===== config.mk =====
export PLATFORM = ihp-sg13g2
export DESIGN_NAME = catch_judge
export DESIGN_NICKNAME = d
export VERILOG_FILES = /design/src/rtl/game_pkg.sv /design/src/rtl/catch_window.sv /design/src/rtl/catch_judge.sv
export SDC_FILE = /design/constraint.sdc
export NUM_CORES = 1
export LEC_CHECK = 0
export ABC_CLOCK_PERIOD_IN_PS = 2910
export BUFFER_PORTS_ARGS = -buffer_cell sg13g2_buf_4
export CORE_MARGIN = 20
export CORE_UTILIZATION = 61
export CTS_BUF_LIST = sg13g2_buf_2 sg13g2_buf_4 sg13g2_buf_8
export CTS_CLUSTER_SIZE = 5
export DETAILED_ROUTE_END_ITERATION = 8
export GPL_TIMING_DRIVEN = 1
export PLACE_DENSITY = 0.95
export SYNTH_ARGS = -nofsm -noshare
export SYNTH_HDL_FRONTEND = slang
export SYNTH_SLANG_ARGS = --single-unit

===== constraint.sdc =====
create_clock -name clk -period 2.91 [get_ports clk]
set_input_delay 0.1455 -clock clk [delete_from_list [all_inputs] [get_ports clk]]
set_output_delay 0.1455 -clock clk [all_outputs]
set_load 0.01 [all_outputs]

===== src/rtl/game_pkg.sv =====
// Shared types and widths for the falling-object game logic.
package game_pkg;

  localparam int POS_W   = 11;
  localparam int SCORE_W = 16;

  typedef enum logic [2:0] {
    S_IDLE,
    S_SPAWN,
    S_LOAD,
    S_FALL,
    S_JUDGE,
    S_OVER
  } judge_state_t;

endpackage


===== src/rtl/catch_window.sv =====
// Combinational catch test: |a - b| <= HALF_W, evaluated as a signed
// POS_W+1 difference so positions near either screen edge never wrap.
module catch_window
  import game_pkg::*;
#(
  parameter int HALF_W = 32
) (
  input  logic [POS_W-1:0] i_a,
  input  logic [POS_W-1:0] i_b,
  output logic             o_in_window
);

  logic signed [POS_W:0] w_diff;
  logic        [POS_W:0] w_abs;

  assign w_diff      = signed'({1'b0, i_a}) - signed'({1'b0, i_b});
  assign w_abs       = w_diff[POS_W] ? unsigned'(-w_diff) : unsigned'(w_diff);
  assign o_in_window = (w_abs <= (POS_W + 1)'(HALF_W));

endmodule


===== src/rtl/catch_judge.sv =====
// Game-rule engine: requests objects, drops them on the fall-rate strobe,
// and judges catch/miss at the floor line while tracking score and lives.
module catch_judge
  import game_pkg::*;
#(
  parameter int Y_W          = 10,
  parameter int FLOOR_Y      = 480,
  parameter int FALL_STEP    = 4,
  parameter int CATCH_HALF_W = 32,
  parameter int LIVES        = 3
) (
  input  logic               clk,
  input  logic               rst,
  input  logic               start,
  input  logic               tick,
  input  logic [POS_W-1:0]   object_position,
  input  logic [POS_W-1:0]   player_position,
  output logic               respawn,
  output logic [POS_W-1:0]   obj_x,
  output logic [Y_W-1:0]     obj_y,
  output logic               hit,
  output logic               miss,
  output logic [SCORE_W-1:0] score,
  output logic [1:0]         lives,
  output logic               game_over
);

  judge_state_t r_state, w_next_state;

  logic               r_respawn, r_hit, r_miss, r_game_over;
  logic [POS_W-1:0]   r_obj_x;
  logic [Y_W-1:0]     r_obj_y;
  logic [SCORE_W-1:0] r_score;
  logic [1:0]         r_lives;

  logic [Y_W:0] w_y_sum;
  logic         w_land, w_in_window, w_game_start;
  logic         w_respawn_d, w_hit_d, w_miss_d, w_game_over_d;

  catch_window #(.HALF_W(CATCH_HALF_W)) u_window (
    .i_a         (r_obj_x),
    .i_b         (player_position),
    .o_in_window (w_in_window)
  );

  assign w_y_sum      = {1'b0, r_obj_y} + (Y_W + 1)'(FALL_STEP);
  assign w_land       = (r_state == S_FALL) && tick && (w_y_sum >= (Y_W + 1)'(FLOOR_Y));
  assign w_game_start = start && ((r_state == S_IDLE) || (r_state == S_OVER));

  // NOTE: sequential state uses non-blocking assignments so every register
  // samples pre-edge values regardless of process ordering.
  always_ff @(posedge clk or negedge rst) begin
    if (!rst) r_state <= S_IDLE;
    else      r_state <= w_next_state;
  end

  // NOTE: default assignment first so no path leaves w_next_state unassigned
  // and no latch is inferred.
  always_comb begin
    w_next_state = r_state;
    unique case (r_state)
      S_IDLE:  if (start) w_next_state = S_SPAWN;
      S_SPAWN: w_next_state = S_LOAD;
      S_LOAD:  w_next_state = S_FALL;
      S_FALL:  if (w_land) w_next_state = S_JUDGE;
      // Lives were already decremented on entry, so zero means the last one went.
      S_JUDGE: w_next_state = (r_miss && (r_lives == 2'd0)) ? S_OVER : S_SPAWN;
      S_OVER:  if (start) w_next_state = S_SPAWN;
      default: w_next_state = S_IDLE;
    endcase
  end

  // The verdict is taken on the edge entering JUDGE so the pulse is visible
  // during the JUDGE cycle itself.
  always_comb begin
    w_respawn_d   = (w_next_state == S_SPAWN);
    w_hit_d       = w_land && w_in_window;
    w_miss_d      = w_land && !w_in_window;
    w_game_over_d = (w_next_state == S_OVER);
  end

  always_ff @(posedge clk or negedge rst) begin
    if (!rst) begin
      r_respawn   <= 1'b0;
      r_hit       <= 1'b0;
      r_miss      <= 1'b0;
      r_game_over <= 1'b0;
      r_obj_x     <= '0;
      r_obj_y     <= '0;
      r_score     <= '0;
      r_lives     <= 2'(LIVES);
    end else begin
      r_respawn   <= w_respawn_d;
      r_hit       <= w_hit_d;
      r_miss      <= w_miss_d;
      r_game_over <= w_game_over_d;

      if (w_game_start) begin
        r_score <= '0;
        r_lives <= 2'(LIVES);
      end else begin
        if (w_hit_d && (r_score != '1)) r_score <= r_score + 1'b1;
        if (w_miss_d)                   r_lives <= r_lives - 2'd1;
      end

      if (r_state == S_LOAD) begin
        r_obj_x <= object_position;
        r_obj_y <= '0;
      end else if ((r_state == S_FALL) && tick) begin
        r_obj_y <= w_land ? Y_W'(FLOOR_Y) : w_y_sum[Y_W-1:0];
      end
    end
  end

  assign respawn   = r_respawn;
  assign hit       = r_hit;
  assign miss      = r_miss;
  assign game_over = r_game_over;
  assign obj_x     = r_obj_x;
  assign obj_y     = r_obj_y;
  assign score     = r_score;
  assign lives     = r_lives;

endmodule


===== ihp-sg13g2_excerpts/config.mk =====
# Excerpt of ihp-sg13g2/config.mk
# The design's config.mk overrides what is set with ?=.
export DONT_USE_CELLS += \
sg13g2_lgcp_1 \
sg13g2_sighold \
sg13g2_slgcp_1 \
sg13g2_dfrbp_2
export IO_PLACER_V ?= Metal2
export IO_PLACER_H ?= Metal3
export MIN_ROUTING_LAYER    ?= Metal2
export MAX_ROUTING_LAYER    ?= Metal5

===== ihp-sg13g2_excerpts/tech.lef =====
# Excerpt of ihp-sg13g2/lef/sg13g2_tech.lef
LAYER Metal1
  TYPE ROUTING ;
  DIRECTION HORIZONTAL ;
  PITCH 0.42 ;
  WIDTH 0.16 ;
END Metal1
LAYER Metal2
  TYPE ROUTING ;
  DIRECTION VERTICAL ;
  PITCH 0.48 ;
  WIDTH 0.20 ;
END Metal2
LAYER Metal3
  TYPE ROUTING ;
  DIRECTION HORIZONTAL ;
  PITCH 0.42 ;
  WIDTH 0.20 ;
END Metal3
LAYER Metal4
  TYPE ROUTING ;
  DIRECTION VERTICAL ;
  PITCH 0.48 ;
  WIDTH 0.20 ;
END Metal4
LAYER Metal5
  TYPE ROUTING ;
  DIRECTION HORIZONTAL ;
  PITCH 0.42 ;
  WIDTH 0.20 ;
END Metal5
# Excerpt of ihp-sg13g2/lef/sg13g2_stdcell.lef
SITE CoreSite
  CLASS CORE ;
  SIZE 0.48 BY 3.78 ;
END CoreSite

===== ihp-sg13g2_excerpts/setRC.tcl =====
# Excerpt of ihp-sg13g2/setRC.tcl
# Resistance in kohm and capacitance in pF, per um of wire. Final timing uses extracted values instead.
set_layer_rc -layer Metal2 -resistance 2.53519E-03 -capacitance 1.69121E-04
set_layer_rc -layer Metal3 -resistance 1.54329E-03 -capacitance 1.82832E-04
set_layer_rc -layer Metal4 -resistance 6.31424E-04 -capacitance 1.66454E-04
set_layer_rc -layer Metal5 -resistance 6.84051E-04 -capacitance 8.57431E-05
set_wire_rc -signal -resistance 2.07259E-03 -capacitance 1.73072E-04
set_wire_rc -clock -resistance 2.48603E-03 -capacitance 1.44812E-04

===== ihp-sg13g2_excerpts/cells.lib =====
/* Parts of the Liberty data used for synthesis and timing (excerpt, values as in the source). It
   holds, for a selection of cell families, the type with the most instances after synthesis (run
   1). It also covers part of the worst setup path after layout (run 1). Delay tables are given for
   some arcs of that path. Of an arc's conditions, only those that set its delay on the path are
   kept. Everything else is left out. */
/* ihp-sg13g2/lib/sg13g2_stdcell_typ_1p20V_25C.lib */
library (sg13g2_stdcell_typ_1p20V_25C) {
  delay_model : table_lookup;
  capacitive_load_unit (1,pf);
  leakage_power_unit : "1pW";
  time_unit : "1ns";
  voltage_unit : "1V";
  nom_temperature : 25;
  nom_voltage : 1.2;
  operating_conditions (sg13g2_stdcell_typ_1p20V_25C) {
    process : 1;
    temperature : 25;
    voltage : 1.2;
  }
  lu_table_template (TIMING_DELAY_7x7ds1) {
    variable_1 : input_net_transition;
    variable_2 : total_output_net_capacitance;
  }
  cell (sg13g2_a221oi_1) {
    area : 14.5152;
    pin (Y) {
      direction : "output";
      function : "!((A1*A2)+(B1*B2)+C1)";
      timing () {
        related_pin : "B2";
        timing_sense : negative_unate;
        timing_type : combinational;
        when : "(A1 * !A2 * B1 * !C1)";
        cell_rise (TIMING_DELAY_7x7ds1) {
          index_1 ("0.0186, 0.0966, 0.174, 0.3294, 0.6408, 1.263, 2.5074");
          index_2 ("0.001, 0.0234, 0.039, 0.0648, 0.108, 0.18, 0.3");
          values ( \
            "0.107336, 0.3069, 0.444153, 0.670791, 1.05023, 1.68157, 2.73412", \
            "0.136267, 0.33759, 0.475176, 0.70241, 1.08132, 1.71433, 2.76564", \
            "0.157489, 0.364341, 0.502094, 0.729024, 1.10886, 1.74051, 2.79396", \
            "0.190059, 0.415989, 0.55627, 0.784059, 1.16386, 1.79589, 2.8489", \
            "0.23475, 0.5061, 0.657984, 0.894278, 1.27707, 1.90975, 2.9628", \
            "0.292029, 0.639331, 0.81966, 1.08393, 1.48967, 2.13348, 3.18669", \
            "0.375875, 0.83052, 1.06028, 1.38107, 1.84952, 2.54799, 3.6347" \
          );
        }
      }
    }
    pin (A1) {
      direction : "input";
      capacitance : 0.00296655;
    }
    pin (A2) {
      direction : "input";
      capacitance : 0.00300247;
    }
    pin (B1) {
      direction : "input";
      capacitance : 0.00292453;
    }
    pin (B2) {
      direction : "input";
      capacitance : 0.00302059;
    }
    pin (C1) {
      direction : "input";
      capacitance : 0.0028559;
    }
  }
  cell (sg13g2_and2_1) {
    area : 9.072;
    cell_leakage_power : 137.61;
    pin (X) {
      direction : "output";
      function : "(A*B)";
    }
    pin (A) {
      direction : "input";
      capacitance : 0.00254256;
    }
    pin (B) {
      direction : "input";
      capacitance : 0.00253612;
    }
  }
  cell (sg13g2_dfrbpq_1) {
    area : 48.9888;
    cell_leakage_power : 510.516;
    pin (Q) {
      direction : "output";
      function : "IQ";
      timing () {
        related_pin : "CLK";
        timing_sense : non_unate;
        timing_type : rising_edge;
        cell_rise (TIMING_DELAY_7x7ds1) {
          index_1 ("0.0186, 0.0966, 0.174, 0.3294, 0.6408, 1.263, 2.5074");
          index_2 ("0.001, 0.0234, 0.039, 0.0648, 0.108, 0.18, 0.3");
          values ( \
            "0.156312, 0.221556, 0.264872, 0.336742, 0.456284, 0.655461, 0.98727", \
            "0.193883, 0.259702, 0.303134, 0.374646, 0.494267, 0.693571, 1.02603", \
            "0.219552, 0.28525, 0.328671, 0.400172, 0.519756, 0.718981, 1.05283", \
            "0.258003, 0.323679, 0.367198, 0.438686, 0.558207, 0.75734, 1.0894", \
            "0.313349, 0.378983, 0.422406, 0.494019, 0.613563, 0.812697, 1.14462", \
            "0.389671, 0.455303, 0.498808, 0.570266, 0.689911, 0.889149, 1.22102", \
            "0.492522, 0.55849, 0.601935, 0.673454, 0.793027, 0.992345, 1.32417" \
          );
        }
      }
    }
    pin (CLK) {
      direction : "input";
      capacitance : 0.00276968;
    }
    pin (D) {
      direction : "input";
      capacitance : 0.00141962;
    }
    pin (RESET_B) {
      direction : "input";
      capacitance : 0.00508666;
    }
    ff (IQ,IQN) {
      clear : "RESET_B'";
      clocked_on : "CLK";
      next_state : "D";
    }
  }
  cell (sg13g2_mux2_1) {
    area : 18.144;
    cell_leakage_power : 246.339;
    pin (X) {
      direction : "output";
      function : "(!S*A0)+(S*A1)";
    }
    pin (A0) {
      direction : "input";
      capacitance : 0.00278055;
    }
    pin (A1) {
      direction : "input";
      capacitance : 0.00288461;
    }
    pin (S) {
      direction : "input";
      capacitance : 0.00505031;
    }
  }
  cell (sg13g2_nand2_1) {
    area : 7.2576;
    cell_leakage_power : 81.2456;
    pin (Y) {
      direction : "output";
      function : "!(A*B)";
    }
    pin (A) {
      direction : "input";
      capacitance : 0.00288593;
    }
    pin (B) {
      direction : "input";
      capacitance : 0.00297812;
    }
  }
  cell (sg13g2_nand4_1) {
    area : 10.8864;
    pin (Y) {
      direction : "output";
      function : "!(A*B*C*D)";
      timing () {
        related_pin : "A";
        timing_sense : negative_unate;
        timing_type : combinational;
        cell_fall (TIMING_DELAY_7x7ds1) {
          index_1 ("0.0186, 0.0966, 0.174, 0.3294, 0.6408, 1.263, 2.5074");
          index_2 ("0.001, 0.0234, 0.039, 0.0648, 0.108, 0.18, 0.3");
          values ( \
            "0.0571422, 0.23621, 0.358715, 0.560983, 0.899797, 1.46363, 2.40448", \
            "0.0832838, 0.269501, 0.392465, 0.595222, 0.934148, 1.49842, 2.43911", \
            "0.101703, 0.302745, 0.426483, 0.629321, 0.968394, 1.53301, 2.47339", \
            "0.128065, 0.362824, 0.492718, 0.69756, 1.03638, 1.60097, 2.54196", \
            "0.166688, 0.458366, 0.607765, 0.829731, 1.17673, 1.74079, 2.68016", \
            "0.222943, 0.598115, 0.783269, 1.04512, 1.43144, 2.02012, 2.9652", \
            "0.306275, 0.798252, 1.03454, 1.36326, 1.83016, 2.50546, 3.51282" \
          );
        }
      }
    }
    pin (A) {
      direction : "input";
      capacitance : 0.00287103;
    }
    pin (B) {
      direction : "input";
      capacitance : 0.00301034;
    }
    pin (C) {
      direction : "input";
      capacitance : 0.00302907;
    }
    pin (D) {
      direction : "input";
      capacitance : 0.00299934;
    }
  }
  cell (sg13g2_nor2_1) {
    area : 7.2576;
    cell_leakage_power : 82.9235;
    pin (Y) {
      direction : "output";
      function : "!(A+B)";
    }
    pin (A) {
      direction : "input";
      capacitance : 0.00304068;
    }
    pin (B) {
      direction : "input";
      capacitance : 0.00291906;
    }
  }
}

Use of the excerpt's cells after synthesis (run 1):

Instances and area
* dfrbpq_1: number 44, area of all instances 2155.5 sq um
* nor2_1: number 38, area of all instances 275.8 sq um
* mux2_1: number 29, area of all instances 526.2 sq um
* and2_1: number 21, area of all instances 190.5 sq um
* nand2_1: number 19, area of all instances 137.9 sq um
* nand4_1: number 10, area of all instances 108.9 sq um
* a221oi_1: number 8, area of all instances 116.1 sq um
* types not in the excerpt (29): number 168, area of all instances 1758.0 sq um
* all cells: number 337, area of all instances 5268.8 sq um

Cell delays on the worst setup path of the routed design (run 1):

Extracted parasitics: loads include the wires, and delays are computed at the effective capacitance, not at the whole load.

* path kind: reg2reg
* launch clock arrival: 0.2252 ns

Arc by arc
* dfrbpq_1: arc CLK to Q, edge in and out rise to rise, input wire delay 0.0000 ns, input slew 0.0477 ns, fanout 5, load capacitance 0.0197 pF, arc delay 0.2250 ns
* nor2b_2: arc B_N to Y, edge in and out rise to rise, input wire delay 0.0001 ns, input slew 0.0875 ns, fanout 2, load capacitance 0.0132 pF, arc delay 0.1480 ns
* nor3_2: arc A to Y, edge in and out rise to fall, input wire delay 0.0002 ns, input slew 0.0706 ns, fanout 2, load capacitance 0.0072 pF, arc delay 0.0555 ns
* a221oi_1: arc B2 to Y, edge in and out fall to rise, input wire delay 0.0000 ns, input slew 0.0362 ns, fanout 2, load capacitance 0.0080 pF, arc delay 0.1765 ns
* buf_1: arc A to X, edge in and out rise to rise, input wire delay 0.0001 ns, input slew 0.1640 ns, fanout 8, load capacitance 0.0372 pF, arc delay 0.2062 ns
* or3_2: arc B to X, edge in and out rise to rise, input wire delay 0.0003 ns, input slew 0.1571 ns, fanout 4, load capacitance 0.0258 pF, arc delay 0.1779 ns
* nand4_1: arc A to Y, edge in and out rise to fall, input wire delay 0.0001 ns, input slew 0.0667 ns, fanout 1, load capacitance 0.0129 pF, arc delay 0.1704 ns
* nand3b_1: arc B to Y, edge in and out fall to rise, input wire delay 0.0003 ns, input slew 0.1795 ns, fanout 1, load capacitance 0.0087 pF, arc delay 0.1074 ns
* a22oi_1: arc B2 to Y, edge in and out rise to fall, input wire delay 0.0001 ns, input slew 0.0801 ns, fanout 8, load capacitance 0.0380 pF, arc delay 0.2214 ns
* buf_2: arc A to X, edge in and out fall to fall, input wire delay 0.0008 ns, input slew 0.2332 ns, fanout 8, load capacitance 0.0542 pF, arc delay 0.2082 ns
* nor4_1: arc A to Y, edge in and out fall to rise, input wire delay 0.0008 ns, input slew 0.0946 ns, fanout 1, load capacitance 0.0075 pF, arc delay 0.2181 ns
* mux2_1: arc S to X, edge in and out rise to fall, input wire delay 0.0001 ns, input slew 0.1929 ns, fanout 1, load capacitance 0.0043 pF, arc delay 0.2066 ns

* data arrival time: 2.3495 ns
* data required time: 3.0202 ns
* slack: 0.6707 ns

==> results.json, run 1 <==
{
  "drive_above_1_share_pct": 23.4,
  "ys_ff_latch": 44,
  "hpwl_mm": 8.54,
  "finalNetCount": 443,
  "grt_max_degree": 9,
  "relSlewSlack_pct": 83.9,
  "crit_type": "reg -> reg",
  "layout.cells.most_common": "buf_4",
  "grt_pass1_vias": 2734,
  "final_cell_mix": "75 x buf_4, 44 x dfrbpq_1, 38 x nor2_1",
  "max_stage_delay_ps": 220,
  "cts_tree": "done",
  "hold_violations": 0,
  "ys_types": 36,
  "end_kind": "flip-flop",
  "vias": 2716,
  "drt-initial-drc-count": 147,
  "yosysWarnings": 1,
  "drtAntennaViolNets": 0,
  "cp.arrival_ps": 2350,
  "area_delta_synth_final_pct": 20.7,
  "peakVddDrop_mv": 3.76,
  "metal4_length_microns": 227,
  "rows": 23,
  "crit_required_ps": 3020,
  "clk_path_buf_depth": 2,
  "dr.pass1.iters": 4,
  "start_util_pct": 65.4,
  "rsz0062_at_grt": "false",
  "wl_per_cell_microns": 25.9,
  "cap_violations": 0,
  "coreArea_sq_um": 8050,
  "cts_buffers": 9,
  "finalCritPeriodShare_pct": 77.0,
  "die_y_microns": 133,
  "p_leak_uw": 0.154,
  "drt-total-wl_mm": 10.9,
  "fin_crit_ps": 2240,
  "yosys.area_share.xor_xnor_pct": 1.65,
  "p_per_area_nw_per_um2": 356,
  "clock-sinks": 44,
  "clk_pin_slew_ps": 50,
  "grt.total_usage_pct": 8.66,
  "critical_path.slowest_cell": "dfrbpq_1",
  "fmax_ghz": 0.447,
  "grt_overflow_total": 0,
  "dr_wl_metal3_mm": 4.46,
  "synth_area_leader_cell": "dfrbpq_1",
  "cts_root_buffer": "buf_4",
  "min-delay-path-class": "in -> reg",
  "synth_top_area_share_pct": 40.9,
  "drc": 0,
  "die-area_sq_um": 17700,
  "synth-compound-area-share_pct": 8.88,
  "critPathMaxFanout": 8,
  "port_buffers": 66,
  "critPathTopFamily": "simple AND/OR/NAND/NOR gates",
  "drv_fanout": 0,
  "antenna_found_initial": 0,
  "status": "completed",
  "cts_setup_buffers": 0,
  "fin_worst_hold_slack_ps": 83.3,
  "gp_congestion": 0.510,
  "yosys.area_share.simple_pct": 33.9,
  "pin_count": 69,
  "path_buf_inv": 2,
  "cp-start-kind": "flip-flop",
  "synth.area.top_cells": "dfrbpq_1 41%, mux2_1 10%, nor2_1 5.2%",
  "path_cells": "nor2b_2 -> nor3_2 -> a221oi_1 -> buf_1 -> or3_2 -> nand4_1 -> nand3b_1 -> a22oi_1 -> buf_2 -> nor4_1 -> mux2_1",
  "wl_metal2_mm": 6.18,
  "slew_viol_final": 0,
  "clock_latency_ps": 230,
  "tns_ps": 0,
  "finalSetupViolations": 0,
  "nWellTaps": 0,
  "synthCells": 337,
  "die_w_microns": 133,
  "worst_pin_slew_ps": 404,
  "diodes": 0,
  "ys_seq_area_share_pct": 40.9,
  "syn_avg_cell_area_sq_um": 15.6,
  "synth_mux_area_share_pct": 9.99,
  "clock_skew_ps": 5.96,
  "grt_pass1_wl_mm": 17.5,
  "vias_per_cell": 6.48,
  "h-tree-depth": 3,
  "synth_area_sq_um": 5270,
  "cts_resized": 0,
  "synth_comb_area_leader": "simple AND/OR/NAND/NOR gates",
  "postCtsHoldBufs": 0
}
registers in the layout, indices dropped and copies added, names as in the netlist:
signal / flops
game_over: 1
hit: 1
lives: 2
miss: 1
obj_x: 11
obj_y: 8
r_state: 3
respawn: 1
score: 16
kinds of logic after synthesis:
kind of cell	Yosys count
other	1
AND/OR/NAND/NOR	183
multiplexers	29
buffers and inverters	31
flip-flops	44
XOR/XNOR	6
AO/OA/AOI/OAI	43
cells in the mapped netlist:
cell type,count
a21o_1,4
a21oi_1,8
a21oi_2,2
a221oi_1,8
a22oi_1,5
and2_1,21
and3_1,4
and4_1,2
buf_1,11
buf_2,2
buf_4,3
buf_8,1
dfrbpq_1,44
inv_1,14
mux2_1,29
nand2_1,19
nand2_2,2
nand2b_1,14
nand3_1,17
nand3b_1,1
nand4_1,10
nor2_1,38
nor2b_1,14
nor2b_2,3
nor3_1,7
nor3_2,10
nor4_1,4
nor4_2,4
o21ai_1,16
or2_1,5
or3_1,5
or3_2,1
or4_1,2
tielo,1
xnor2_1,3
xor2_1,3
power by group:
| part | internal, uW | total [uW] | switching, uW |
|---|---|---|---|
| Sequential | 1000 | 1110 | 108 |
| Clock | 118 | 259 | 141 |
| Combinational | 428 | 899 | 471 |
routing by layer:
layer	vias to the layer above	part of all wire [%]	track usage (%)
Metal2	1285	57	24.0
Metal3	57	41	12.2
Metal4	0	2.1	0
Metal1	1374	-	-
Metal5	-	0	0
worst min-delay path, stage by stage:
cell	delay (ps)
buf_4	60
nand2_1	30
o21ai_1	40
layout make-up:
class | instances | area, sq um
repair buffers | 85 | 1100
multi-input cells | 261 | 2860
fillers | 324 | 1690
flip-flops and latches | 44 | 2160
clock buffers | 9 | 131
inverters | 14 | 76.2
tie cells | 2 | 14.5
clock inverters | 4 | 21.8
path summary, 6_finish.rpt:
check                              startpoint        to  slack, ps  cells past startpoint
setup / recovery                     obj_x[4]  score[2]        670                     11
hold reg to reg                      obj_y[9]  obj_y[9]        290                      1
setup reg to reg                     obj_x[4]  score[2]        670                     11
hold / removal             object_position[7]  obj_x[7]         80                      3
min in group asynchronous                 rst  score[8]        110                      1
max in group asynchronous                 rst  obj_x[0]       2250                      3
through the flow:
step | setup slack, ps | power [uW] | util, % | instances | cell area [sq um]
global route | 520 | 2390 | 79.0 | 419 | 6360
CTS | 728 | 2260 | 79.0 | 419 | 6360
detailed placement | 791 | 2000 | 77.1 | 406 | 6210
floorplan | 1240 | 1720 | - | 338 | 5280
global placement | 888 | 1960 | 77.1 | 406 | 6210
finish | 671 | 2270 | 79.0 | 419 | 6360
No activity file was read; power rests on OpenSTA's default activity.
==> inputs of run 2 (changes only) <==
- ABC_AREA: not set -> 1
- ABC_CLOCK_PERIOD_IN_PS: 2910 -> 2050
- CORE_UTILIZATION: 61 -> 51
- PLACE_DENSITY: 0.95 -> 0.86
- clock period: 2.91 -> 2.05 ns (I/O delays scaled with it)
==> results.json, run 2 <==
{
  "finalNetCount": 479,
  "clock_latency_ps": 230,
  "coreArea_sq_um": 9160,
  "cts_buffers": 9,
  "ys_seq_area_share_pct": 44.7,
  "start_util_pct": 52.6,
  "crit_path_frequent_cell": "nand2_2",
  "cp-start-kind": "flip-flop",
  "crit_start": "obj_x[2]",
  "die_y_microns": 137,
  "path_cells": "inv_2 -> nor2_1 -> nor2_1 -> nand2_1 -> nand2_1 -> nand2_2 -> nand3_1 -> nand2_2 -> xnor2_1 -> nand3_1 -> nor2_2 -> a21oi_1 -> nand2_1 -> nand2_1 -> nor2_2 -> nand4_1 -> buf_2 -> nand2_2 -> buf_2 -> nand2_2 -> nand2_2",
  "hpwl_mm": 8.11,
  "r2r_slack_ps": 120,
  "rows": 25,
  "synth_common_cells": "64 x nand2_1, 44 x dfrbpq_1, 37 x inv_1, 37 x nand3_1, 37 x nor2_1",
  "drt-initial-drc-count": 194,
  "grt_max_degree": 9,
  "cts_tree": "done",
  "synth.area.top_cells": "dfrbpq_1 45%, nand2_1 9.6%, nand2_2 7.0%",
  "yosysWarnings": 1,
  "cp.arrival_ps": 2040,
  "status": "completed",
  "finalCritPeriodShare_pct": 94.2,
  "layout.cells.most_common": "buf_4",
  "grt_pass1_vias": 2480,
  "grt_pass1_wl_mm": 15.5,
  "cts_root_buffer": "buf_4",
  "worstSetupEndpoint": "score[12]",
  "ys_ff_latch": 44,
  "drt-total-wl_mm": 10.0,
  "critical_path.slowest_cell": "dfrbpq_2",
  "pin_count": 69,
  "reg2reg_to": "score[12]",
  "fin_worst_hold_slack_ps": 31.1,
  "postCtsHoldBufs": 0,
  "worstReg2RegStart": "obj_x[2]",
  "synthCells": 351,
  "ys.flop_type": "dfrbpq_1",
  "finalSetupViolations": 0,
  "port_buffers": 66,
  "max_stage_delay_ps": 200,
  "drv_fanout": 0,
  "diodes": 0,
  "p_leak_uw": 0.235,
  "p_per_area_nw_per_um2": 517,
  "fin_crit_ps": 1930,
  "synth_area_leader_cell": "dfrbpq_1",
  "cap_violations": 0,
  "crit_required_ps": 2160,
  "rsz0062_at_grt": "true",
  "antenna_found_initial": 0,
  "clock-sinks": 44,
  "area_delta_synth_final_pct": 28.2,
  "drtAntennaViolNets": 0,
  "worst_pin_slew_ps": 352,
  "clk_path_buf_depth": 2,
  "path_buf_inv": 3,
  "grt.total_usage_pct": 7.17,
  "yosysMostFrequentCell": "nand2_1",
  "die-area_sq_um": 18800,
  "min-delay-path-class": "in -> reg",
  "fin_ws_ps": 119,
  "syn_avg_cell_area_sq_um": 13.7,
  "vias": 2479,
  "clock_skew_ps": 7.24,
  "dr.pass1.iters": 4,
  "vias_per_cell": 5.45,
  "synth_top_area_share_pct": 44.7,
  "critPathMaxFanout": 4,
  "ys_types": 27,
  "fmax_ghz": 0.518,
  "clk_pin_slew_ps": 50,
  "slew_viol_final": 0,
  "critPathTopFamily": "simple AND/OR/NAND/NOR gates",
  "drc": 0,
  "wl_per_cell_microns": 22.0,
  "crit_type": "reg -> reg",
  "hold_violations": 0,
  "place_ws_ps": 16.6,
  "die_w_microns": 137,
  "synth_area_sq_um": 4820,
  "relSlewSlack_pct": 85.9,
  "crit_cells": 21,
  "largest_reg_flops": 16,
  "worst_r2r_path_depth": 21,
  "grt_overflow_total": 0,
  "nWellTaps": 0,
  "h-tree-depth": 3,
  "end_kind": "flip-flop",
  "final_cell_mix": "75 x buf_4, 58 x nand2_1, 40 x inv_1",
  "drive_above_1_share_pct": 31.6,
  "gp_congestion": 0.532,
  "peakVddDrop_mv": 6.51
}
[run 2: how the worst min path moves through the flow]
stage                             from   endpoint  slack, ps  cells after the start
detailed placement  object_position[5]   obj_x[5]        270                      3
global placement    object_position[6]   obj_x[6]        270                      3
floorplan                          rst  game_over        200                      0
CTS                 object_position[5]   obj_x[5]         20                      3
finish              object_position[5]   obj_x[5]         30                      3
global route        object_position[5]   obj_x[5]         10                      3
[run 2: repair_timing]
action,CTS,global route
pin swaps,2,6
endpoints found under the hold margin,0,0
setup buffers,1,10
gates cloned,0,0
resized for setup,0,23
endpoints found under the setup margin,5,18
[run 2: cells by family after synthesis]
group                  synth area share (%)
other                                 0.151
AO/OA/AOI/OAI                          5.08
buffers and inverters                  7.42
multiplexers                           1.88
AND/OR/NAND/NOR                        37.4
flip-flops                             44.7
XOR/XNOR                               3.31
[run 2: layer usage]
| metal | track usage, % | vias to the layer above | wire (microns) | share of wire, % |
|---|---|---|---|---|
| Metal5 | 0 | - | 0 | 0 |
| Metal4 | 0 | 0 | 442 | 4.4 |
| Metal3 | 9.53 | 68 | 3660 | 36 |
| Metal2 | 20.6 | 1066 | 5920 | 59 |
| Metal1 | - | 1345 | - | - |
[run 2: area by class of cell]
type | instances | area (sq um)
clock buffers | 9 | 131
clock inverters | 4 | 21.8
fillers | 437 | 2990
inverters | 46 | 269
multi-input cells | 251 | 2340
flip-flops and latches | 44 | 2160
tie cells | 2 | 14.5
repair buffers | 99 | 1240
[run 2: worst min-delay path: cells and delay by family]
kind / cells / cell delay [ps]
simple gates: 1 / 30
buf+inv: 1 / 60
compound gates: 1 / 40
[run 2: power breakdown]
part | internal [uW] | switching [uW]
Combinational | 598 | 592
Sequential | 1490 | 150
Clock | 167 | 196
[run 2: metrics by stage]
step	cells	util (%)	TNS [ps]	power, uW	cell area (sq um)
2_1_floorplan	352	-	0	2290	4820
3_3_place_gp	431	63.9	0	2740	5850
3_5_place_dp	431	63.9	0	2790	5850
4_1_cts	445	65.6	0	3160	6010
5_1_grt	455	67.4	-710	3380	6180
6_report	455	67.4	0	3190	6180
==> inputs of run 3 (changes only) <==
- ABC_CLOCK_PERIOD_IN_PS: 2050 -> not set
- REMOVE_ABC_BUFFERS: not set -> 1
- SLEW_MARGIN: not set -> 20
==> results.json, run 3 (synthesis gave the netlist of run 2 again) <==
{
  "fill_cells": 454,
  "crit_path_frequent_cell": "nand2_2",
  "rsz0062_at_grt": "true",
  "crit_required_ps": 2160,
  "p_leak_uw": 0.232,
  "critPathMaxFanout": 7,
  "cts_buffers": 9,
  "vias_per_cell": 5.52,
  "drt-initial-drc-count": 187,
  "cts_root_buffer": "buf_4",
  "fin_crit_ps": 1960,
  "grt_max_degree": 9,
  "drtAntennaViolNets": 0,
  "h-tree-depth": 3,
  "die_y_microns": 137,
  "grt_pass1_wl_mm": 15.3,
  "peakVddDrop_mv": 6.84,
  "pin_count": 69,
  "seqCellArea_sq_um": 2160,
  "crit_type": "reg -> reg",
  "final_util_pct": 67.4,
  "crit_start": "obj_x[1]",
  "die-area_sq_um": 18800,
  "postLayoutCellArea_sq_um": 6180,
  "drt-total-wl_mm": 9.97,
  "area_delta_synth_final_pct": 28.2,
  "nWellTaps": 0,
  "coreArea_sq_um": 9160,
  "clock_latency_ps": 230,
  "critical_path.slowest_cell": "dfrbpq_2",
  "worst_pin_slew_ps": 244,
  "p_per_area_nw_per_um2": 517,
  "finalCritPeriodShare_pct": 95.6,
  "hold_violations": 0,
  "die_w_microns": 137,
  "cp.arrival_ps": 2080,
  "path_cells": "inv_2 -> nand2_1 -> nand2_2 -> nand2_1 -> nand2_1 -> nand2_2 -> nand3_1 -> nand2_2 -> nand2_2 -> nand2_2 -> nand3_1 -> nand2_2 -> nand2_2 -> nand3b_1 -> nand2_1 -> a21oi_2 -> nand4_1 -> buf_2 -> buf_4 -> nand3_1 -> nand2_2",
  "clk_path_buf_depth": 2,
  "whs_path_depth": 3,
  "worstReg2RegStart": "obj_x[1]",
  "cap_violations": 0,
  "total_power_uw": 3190,
  "worst_r2r_path_depth": 21,
  "start_util_pct": 52.6,
  "dr.pass1.iters": 4,
  "min-delay-path-class": "in -> reg",
  "drc": 0,
  "largest_reg_flops": 16,
  "place_area_sq_um": 5870,
  "cp-start-kind": "flip-flop",
  "cts_tree": "done",
  "slew_viol_final": 0,
  "clock_skew_ps": 2.60,
  "antenna_found_initial": 0,
  "multiInputGateArea_sq_um": 2350,
  "layout.cells.most_common": "buf_4",
  "max_stage_delay_ps": 200,
  "finalNetCount": 477,
  "critPathTopFamily": "simple AND/OR/NAND/NOR gates",
  "clock-sinks": 44,
  "grt_overflow_total": 0,
  "diodes": 0,
  "port_buffers": 66,
  "hpwl_mm": 7.73,
  "numPlacedInstances": 433,
  "instances_no_fill": 453,
  "final_cell_mix": "76 x buf_4, 55 x nand2_1, 41 x inv_1",
  "r2r_slack_ps": 90,
  "status": "completed",
  "end_kind": "flip-flop",
  "min_to": "obj_x[3]",
  "rows": 25,
  "finalSetupViolations": 0,
  "drv_fanout": 0,
  "grt_pass1_vias": 2471,
  "fmax_ghz": 0.510,
  "clk_pin_slew_ps": 40,
  "vias": 2500,
  "wl_per_cell_microns": 22.0,
  "drive_above_1_share_pct": 32.0,
  "hold_start": "object_position[3]",
  "grt.total_usage_pct": 7.05,
  "path_buf_inv": 3,
  "relSlewSlack_pct": 90.3,
  "reg2reg_to": "score[7]",
  "gp_congestion": 0.513,
  "tns_ps": 0
}
==> run 3: cell count changes in the layout (fill, tap and decap cells not counted), sizes merged <==
cell and delta:
buf -2
==> run 3: through the flow <==
step           hold slack [ps]  worst slack [ps]
2_1_floorplan              197              -109
4_1_cts                   27.3              19.7
6_report                  35.7              89.4
3_3_place_gp               268               104
5_1_grt                   7.64             -62.9
3_5_place_dp               273              43.2
==> run 3: report_power, final <==
group	switching, uW	total (uW)	internal [uW]
Combinational	595	1200	602
Clock	192	360	167
Sequential	145	1630	1490
==> run 3: tightest hold or removal path, stage by stage <==
cell and delay [ps]:
buf_4 60, nand2_1 30, o21ai_1 40
==> run 3: worst max-delay path by stage <==
stage	end	cells past startpoint
after global routing	score[7]	20
after global placement	score[9]	21
final	score[7]	21
after floorplan	score[0]	19
after detailed placement	score[11]	20
after CTS	score[8]	20
==> run 3: cell type report <==
type                    count  area share, %
clock buffers               9           2.12
clock inverters             4          0.353
inverters                  46           4.32
multi-input cells         251           38.1
flip-flops and latches     44           35.0
tie cells                   2          0.235
repair buffers             97           19.9
==> run 3: timing repair <==
action                                 CTS  global route
endpoints found under the hold margin    0             0
gates resized for setup                  0            26
setup buffers                            0             7
hold buffers                             0             0
setup endpoints to repair                0            15
==> run 3: layer usage <==
layer	share of wire, %	vias up	wire [microns]	global-route usage (%)
Metal1	-	1349	-	-
Metal2	59	1101	5880	20.0
Metal3	38	50	3830	9.55
Metal4	2.7	0	265	0
Metal5	0	-	0	0
